`src/rtl/dmem_arbiter_if.sv`:
```
// Requester-side bus for dmem_arbiter: one instance per requesting port.
// master = requester, slave = arbiter.
interface dmem_arbiter_if #(
    parameter int ADDR_WIDTH = 32
);
    logic                  req;
    logic                  we;
    logic                  lock;
    logic [2:0]            funct3;
    logic [ADDR_WIDTH-1:0] addr;
    logic [31:0]           wdata;
    logic                  gnt;
    logic                  rvalid;
    logic [31:0]           rdata;
    logic                  err;

    modport master (output req, we, lock, funct3, addr, wdata,
                    input  gnt, rvalid, rdata, err);
    modport slave  (input  req, we, lock, funct3, addr, wdata,
                    output gnt, rvalid, rdata, err);
endinterface

```
`src/rtl/dmem_arbiter.sv`:
```
// Two-port data-memory arbiter with RISC-V funct3 decode and bus locking.
// Define DMEM_ARB_RR_EN for round-robin unlocked ties (default: port 0 wins).
module dmem_arbiter #(
    parameter int ADDR_WIDTH = 32,
    parameter int LOCK_MAX   = 8
) (
    input  logic                  clk,
    input  logic                  reset,
    dmem_arbiter_if.slave         p0,
    dmem_arbiter_if.slave         p1,
    output logic [ADDR_WIDTH-1:0] mem_addr,
    output logic [31:0]           mem_wdata,
    output logic [3:0]            mem_be,
    output logic                  mem_we,
    output logic                  mem_re,
    input  logic [31:0]           mem_rdata
);
    localparam logic [7:0] LOCK_LIM = 8'(LOCK_MAX);

    logic [1:0]                 req, we, lock, gnt;
    logic [1:0][2:0]            f3;
    logic [1:0][ADDR_WIDTH-1:0] addr;
    logic [1:0][31:0]           wdata;

    assign req   = {p1.req,    p0.req};
    assign we    = {p1.we,     p0.we};
    assign lock  = {p1.lock,   p0.lock};
    assign f3    = {p1.funct3, p0.funct3};
    assign addr  = {p1.addr,   p0.addr};
    assign wdata = {p1.wdata,  p0.wdata};

    logic       own_vld, own_id, yield_vld, yield_id;
    logic       win_vld, win, tie_pick;
    logic [7:0] lock_cnt;

    // yield_vld: one-cycle window after a forced release where the other port goes first
    always_comb begin
        win_vld = 1'b0;
        win     = 1'b0;
        if (!reset) begin
            if (own_vld && req[own_id]) begin
                win_vld = 1'b1;
                win     = own_id;
            end else if (yield_vld && req[~yield_id]) begin
                win_vld = 1'b1;
                win     = ~yield_id;
            end else if (&req) begin
                win_vld = 1'b1;
                win     = tie_pick;
            end else if (|req) begin
                win_vld = 1'b1;
                win     = req[1];
            end
        end
    end

    assign gnt = {win_vld & win, win_vld & ~win};

`ifdef DMEM_ARB_RR_EN
    logic rr_ptr;
    assign tie_pick = rr_ptr;
    always_ff @(posedge clk or posedge reset) begin
        if (reset)
            rr_ptr <= 1'b0;
        else if (win_vld && !lock[win] && !(own_vld && own_id == win))
            rr_ptr <= ~win;
    end
`else
    assign tie_pick = 1'b0;
`endif

    logic                  w_we;
    logic [2:0]            w_f3;
    logic [ADDR_WIDTH-1:0] w_addr;
    logic [31:0]           w_wdata;
    logic [3:0]            be;
    logic                  ill, acc_ok;

    assign w_we    = we[win];
    assign w_f3    = f3[win];
    assign w_addr  = addr[win];
    assign w_wdata = wdata[win];

    always_comb begin
        be  = 4'b0000;
        ill = 1'b0;
        case (w_f3)
            3'b000, 3'b100: be = 4'b0001 << w_addr[1:0];
            3'b001, 3'b101: begin
                be  = w_addr[1] ? 4'b1100 : 4'b0011;
                ill = w_addr[0];
            end
            3'b010: begin
                be  = 4'b1111;
                ill = |w_addr[1:0];
            end
            default: ill = 1'b1;
        endcase
        if (w_f3[2] && w_we) ill = 1'b1;
    end

    assign acc_ok   = win_vld & ~ill;
    assign mem_we   = acc_ok & w_we;
    assign mem_re   = acc_ok & ~w_we;
    assign mem_be   = acc_ok ? be : 4'b0000;
    assign mem_addr = win_vld ? {w_addr[ADDR_WIDTH-1:2], 2'b00} : '0;

    always_comb begin
        mem_wdata = 32'h0;
        if (win_vld) begin
            case (w_f3[1:0])
                2'b00:   mem_wdata = {4{w_wdata[7:0]}};
                2'b01:   mem_wdata = {2{w_wdata[15:0]}};
                default: mem_wdata = w_wdata;
            endcase
        end
    end

    logic [31:0] lane, ld_data;
    always_comb begin
        lane    = mem_rdata >> {w_addr[1:0], 3'b000};
        ld_data = 32'h0;
        if (mem_re) begin
            case (w_f3)
                3'b000:  ld_data = {{24{lane[7]}}, lane[7:0]};
                3'b100:  ld_data = {24'h0, lane[7:0]};
                3'b001:  ld_data = {{16{lane[15]}}, lane[15:0]};
                3'b101:  ld_data = {16'h0, lane[15:0]};
                default: ld_data = mem_rdata;
            endcase
        end
    end

    logic [1:0]       rvalid_q, err_q;
    logic [1:0][31:0] rdata_q;

    always_ff @(posedge clk or posedge reset) begin
        if (reset) begin
            rvalid_q <= '0;
            err_q    <= '0;
            rdata_q  <= '0;
        end else begin
            rvalid_q <= gnt;
            err_q    <= gnt & {2{ill}};
            for (int i = 0; i < 2; i++)
                rdata_q[i] <= gnt[i] ? ld_data : 32'h0;
        end
    end

    // Owner is granted whenever it requests, so in the owner branch a request means a grant
    always_ff @(posedge clk or posedge reset) begin
        if (reset) begin
            own_vld   <= 1'b0;
            own_id    <= 1'b0;
            lock_cnt  <= 8'd0;
            yield_vld <= 1'b0;
            yield_id  <= 1'b0;
        end else begin
            yield_vld <= 1'b0;
            if (own_vld) begin
                if (!req[own_id] || !lock[own_id]) begin
                    own_vld  <= 1'b0;
                    lock_cnt <= 8'd0;
                end else if (lock_cnt + 8'd1 == LOCK_LIM) begin
                    own_vld   <= 1'b0;
                    lock_cnt  <= 8'd0;
                    yield_vld <= 1'b1;
                    yield_id  <= own_id;
                end else begin
                    lock_cnt <= lock_cnt + 8'd1;
                end
            end else if (win_vld && lock[win]) begin
                if (LOCK_LIM == 8'd1) begin
                    yield_vld <= 1'b1;
                    yield_id  <= win;
                end else begin
                    own_vld  <= 1'b1;
                    own_id   <= win;
                    lock_cnt <= 8'd1;
                end
            end
        end
    end

    assign p0.gnt    = gnt[0];
    assign p1.gnt    = gnt[1];
    assign p0.rvalid = rvalid_q[0];
    assign p1.rvalid = rvalid_q[1];
    assign p0.rdata  = rdata_q[0];
    assign p1.rdata  = rdata_q[1];
    assign p0.err    = err_q[0];
    assign p1.err    = err_q[1];
endmodule

```
`src/flat_wrapper.sv`:
```
// flat-port wrapper written by rule: the top's interface ports become plain ports
module dmem_arbiter_flat 
#(
    parameter int ADDR_WIDTH = 32,
    parameter int LOCK_MAX   = 8
)
  (clk, reset, mem_addr, mem_wdata, mem_be, mem_we, mem_re, mem_rdata, p0_req, p0_we, p0_lock, p0_funct3, p0_addr, p0_wdata, p0_gnt, p0_rvalid, p0_rdata, p0_err, p1_req, p1_we, p1_lock, p1_funct3, p1_addr, p1_wdata, p1_gnt, p1_rvalid, p1_rdata, p1_err);
  dmem_arbiter_if #(.ADDR_WIDTH(ADDR_WIDTH)) p0_i ();
  dmem_arbiter_if #(.ADDR_WIDTH(ADDR_WIDTH)) p1_i ();
  input  logic clk;
  input  logic reset;
  output logic [ADDR_WIDTH-1:0] mem_addr;
  output logic [31:0] mem_wdata;
  output logic [3:0] mem_be;
  output logic mem_we;
  output logic mem_re;
  input  logic [31:0] mem_rdata;
  input wire logic [$bits(p0_i.req)-1:0] p0_req;
  input wire logic [$bits(p0_i.we)-1:0] p0_we;
  input wire logic [$bits(p0_i.lock)-1:0] p0_lock;
  input wire logic [$bits(p0_i.funct3)-1:0] p0_funct3;
  input wire logic [$bits(p0_i.addr)-1:0] p0_addr;
  input wire logic [$bits(p0_i.wdata)-1:0] p0_wdata;
  output wire logic [$bits(p0_i.gnt)-1:0] p0_gnt;
  output wire logic [$bits(p0_i.rvalid)-1:0] p0_rvalid;
  output wire logic [$bits(p0_i.rdata)-1:0] p0_rdata;
  output wire logic [$bits(p0_i.err)-1:0] p0_err;
  input wire logic [$bits(p1_i.req)-1:0] p1_req;
  input wire logic [$bits(p1_i.we)-1:0] p1_we;
  input wire logic [$bits(p1_i.lock)-1:0] p1_lock;
  input wire logic [$bits(p1_i.funct3)-1:0] p1_funct3;
  input wire logic [$bits(p1_i.addr)-1:0] p1_addr;
  input wire logic [$bits(p1_i.wdata)-1:0] p1_wdata;
  output wire logic [$bits(p1_i.gnt)-1:0] p1_gnt;
  output wire logic [$bits(p1_i.rvalid)-1:0] p1_rvalid;
  output wire logic [$bits(p1_i.rdata)-1:0] p1_rdata;
  output wire logic [$bits(p1_i.err)-1:0] p1_err;
  assign p0_i.req = p0_req;
  assign p0_i.we = p0_we;
  assign p0_i.lock = p0_lock;
  assign p0_i.funct3 = p0_funct3;
  assign p0_i.addr = p0_addr;
  assign p0_i.wdata = p0_wdata;
  assign p0_gnt = p0_i.gnt;
  assign p0_rvalid = p0_i.rvalid;
  assign p0_rdata = p0_i.rdata;
  assign p0_err = p0_i.err;
  assign p1_i.req = p1_req;
  assign p1_i.we = p1_we;
  assign p1_i.lock = p1_lock;
  assign p1_i.funct3 = p1_funct3;
  assign p1_i.addr = p1_addr;
  assign p1_i.wdata = p1_wdata;
  assign p1_gnt = p1_i.gnt;
  assign p1_rvalid = p1_i.rvalid;
  assign p1_rdata = p1_i.rdata;
  assign p1_err = p1_i.err;
  dmem_arbiter #(.ADDR_WIDTH(ADDR_WIDTH), .LOCK_MAX(LOCK_MAX)) u_core (.clk(clk), .reset(reset), .p0(p0_i), .p1(p1_i), .mem_addr(mem_addr), .mem_wdata(mem_wdata), .mem_be(mem_be), .mem_we(mem_we), .mem_re(mem_re), .mem_rdata(mem_rdata));
endmodule
```
`config.mk`:
```
export PLATFORM = ihp-sg13g2
export DESIGN_NAME = dmem_arbiter_flat
export DESIGN_NICKNAME = d
export VERILOG_FILES = /design/src/rtl/dmem_arbiter_if.sv /design/src/rtl/dmem_arbiter.sv /design/src/flat_wrapper.sv
export SDC_FILE = /design/constraint.sdc
export NUM_CORES = 1
export LEC_CHECK = 0
export CORE_UTILIZATION = 49
export DETAILED_ROUTE_END_ITERATION = 7
export DONT_BUFFER_PORTS = 1
export GPL_ROUTABILITY_DRIVEN = 0
export GPL_TIMING_DRIVEN = 0
export PLACE_DENSITY = 0.74
export SYNTH_ARGS = -nofsm -noshare
export SYNTH_HDL_FRONTEND = slang
export SYNTH_SLANG_ARGS = --single-unit
```
`constraint.sdc`:
```
create_clock -name clk -period 2.8 [get_ports clk]
set_clock_uncertainty 0.05 [all_clocks]
set_input_delay 0.14 -clock clk [delete_from_list [all_inputs] [get_ports clk]]
set_output_delay 0.14 -clock clk [all_outputs]
set_load 0.005 [all_outputs]
```
==> results.txt <==
Outcome: complete, but fails checks
Failing checks: max-fanout violations
VDD IR max: 0.00522 V
Worst-path cell chain: buf_8 > buf_1 > inv_2 > nand3_1 > buf_4 > buf_1 > nand2_2 > inv_4 > buf_8 > buf_2 > buf_8 > buf_1 > a21oi_2 > a22oi_1 > dlygate4sd3_1 > a21oi_1
Clk slew on worst S/H paths: 0.03 ns
Top cell type's share of synthesized area: 0.376
RSZ-0062 raised after global routing: no
Standard-cell rows: 38
Most common flop cell mapped by yosys: dfrbpq_1
Post-DP Area: 10900 um2
Critical path depth: 16
First-pass GRT wire length: 46400 um
DP HPWL: 26400 um
CTS Buf Count: 17
Critical path endpoint: u_core.p0.rdata[2]
Slowest-stage cell, CP: dlygate4sd3_1
H-tree levels: 4
Required @ worst endpoint: 2.91 ns
CP delay by family, top: buffers and inverters
DRC errors left: 0
Cell taking the most area after synthesis: dfrbpq_1
Fillers: 1099
Initial core utilization: 0.498
Gr usage total: 0.128
Final Cell Area: 12000 um2
Synth cell types: 38
Worst-Skew Late Latency: 0.29 ns
Final ANT Viol Nets: 0
Layout cell share with drive strength beyond 1: 0.139
Violation count after the first detailed-route iteration: 392
Post-route minimum period: 2.70 ns
# IOs: 314
Max frequency: 0.370 GHz
Post-CTS Setup Inserts: 0
Vias per inst: 7.21
Setup crit start kind: flop
CP peak stage delay: 0.44 ns
Final net count: 981
Fin cells: 805
Final total power: 3.32 mW
RR Endpoint: u_core.p0.rdata[2]
Initial antenna violation count: 0
Core area: 20900 um2
Critical path class: flop to flop
Hold Vio Cnt, Final: 0
Min Hold Slack: 0.0227 ns
WP buf/inv: 11
Setup TNS: 0 ns
#FFs+latches synth: 80
Syn-to-layout area delta: 15.5%
Worst Tran Pin Value: 0.421 ns
Final wirelength: 32800 um
TAP cells: 0
Crit path capture type: flop
Syn_area_per_cell: 15.0 um2
Max-fanout violation count: 1
Vias in the first global route: 5631
Die X: 181 um
Input/output buffers: 0
Final worst-path cycle share: 0.964
Root Buffer: buf_8
CTS tree: done
Worst Setup SP: u_core.own_vld
Placed cells: 760
TritonRoute pass-1 iters: 5
Leak: 641 nW
Reg2Reg Depth: 16
Worst-path fanout max: 8
Slew Limit Fails: 0
Synth warn: 1
Vias: 5807
Register area share after synthesis: 0.376
Synth area leaders: dfrbpq_1, a21oi_1, mux2_1, nand2_1, a22oi_1
Min-Delay Path Class: primary input to flop
DIE HEIGHT: 181 um
Pwr Density: 276 nW/um2
Worst hold start: mem_rdata[9]
FF-to-FF setup slack: 0.10 ns
Ant diodes: 0
Post-Syn Area: 10400 um2
Worst EP arrival: 2.81 ns
Total grt overflow: 0
Die area: 32700 um2
RR Startpoint: u_core.own_vld
Clock sink count: 80
Relative slew slack: 0.832
Largest net degree at the start of global routing: 17
# Max-Cap Violations: 0
Final setup fails: 0
Post-Synthesis Cells: 696
Clk buf depth: 2
Drt wl/cell: 40.7 um
## worst register-to-register path, delay by kind of cell, from the launching register on
kind                   cells  stage delay, ns
AND/OR/NAND/NOR            2            0.18
flip-flops                 1            0.18
AO/OA/AOI/OAI              3            0.49
buffers and inverters     11            1.67
## power by group
| part | switching (mW) | internal, mW |
|---|---|---|
| registers | 0.0165 | 1.59 |
| logic | 0.276 | 0.215 |
| clock network | 0.371 | 0.853 |
## kinds of logic after synthesis
logic type | share of synthesized area
xor+xnor | 0.00139
flops | 0.376
compound gates | 0.218
simple gates | 0.198
buf+inv | 0.108
other cells | 0.000697
mux | 0.0978
## sequential cells by signal (all words and copies together), names as in the netlist, 2 cells and up
register and cells:
u_core.p0.rdata 32, u_core.p1.rdata 32, u_core.lock_cnt 8, u_core.err_q 2, u_core.rvalid_q 2
## stage by stage
stage	setup slack, ns	util
5_1_grt	0.00161	0.576
2_1_floorplan	0.567	-
6_report	0.101	0.576
4_1_cts	0.0942	0.573
3_3_place_gp	0.0463	0.499
3_5_place_dp	0.269	0.521
## placed cells by master, fill, tap and decap left out, types with 2 or more instances in the layout
cell type	instances
and2_1	22
a21oi_1	130
nor2b_1	9
dfrbpq_1	80
buf_8	15
or3_1	2
buf_16	16
tielo	2
nor4_1	3
inv_2	2
buf_1	86
nand2b_2	9
a21oi_2	19
dlygate4sd3_1	21
nor3_1	21
and3_1	18
and4_1	2
a22oi_1	35
mux2_1	55
nor2_1	34
nand2_1	84
nand2_2	2
a221oi_1	9
buf_2	23
o21ai_1	23
nand4_1	4
nand3_1	12
buf_4	21
nand2b_1	5
a21o_1	6
inv_1	26
## layout make-up
cell class / count / area [um2] / area share
repair buffers: 91 / 855 / 0.0711
plain buffers: 74 / 956 / 0.0795
multi-input cells: 512 / 5360 / 0.446
flip-flops and latches: 80 / 3920 / 0.326
inverters: 29 / 167 / 0.0139
clock buffers: 17 / 749 / 0.0623
tie cells: 2 / 14.5 / 0.00121
## how the worst min path moves through the flow
stage | end | slack, ns | cells after the start
floorplan | u_core.own_id | 0.21 | 2
global placement | u_core.own_id | 0.22 | 2
detailed placement | u_core.own_id | 0.23 | 2
CTS | u_core.p0.rdata[9] | 0.001 | 2
global route | u_core.p0.rdata[9] | 0.02 | 2
finish | u_core.p1.rdata[9] | 0.02 | 2
## repair_timing
action,in CTS,in global routing
hold buffers,21,0
endpoints found under the hold margin,24,0
setup endpoints to repair,7,7
gates resized for setup,1,1
## cell usage after synthesis (2+ instances only)
cell        n
and2_1     22
nand2b_1    5
o21ai_1    23
mux2_1     55
a21oi_2    19
dfrbpq_1   80
a22oi_1    35
inv_1      26
nand2_1    84
a221oi_1    9
nand3_1    12
and4_1      2
and3_1     18
buf_2      21
nand2_2     2
a21oi_1   130
buf_8      14
nor3_1     21
buf_1      18
nand2b_2    9
nor2b_1     9
buf_4      21
nor4_1      3
a21o_1      6
inv_2       2
nor2_1     34
or3_1       2
nand4_1     4
## per-layer routing
metal   wire (um)  track usage  vias to the layer above
Metal5        115            0                        -
Metal4       1880      0.00301                       12
Metal3      15500        0.209                      335
Metal2      15300        0.312                     2758
Metal1          -            -                     2702
Power figures use the tool's default switching activity.
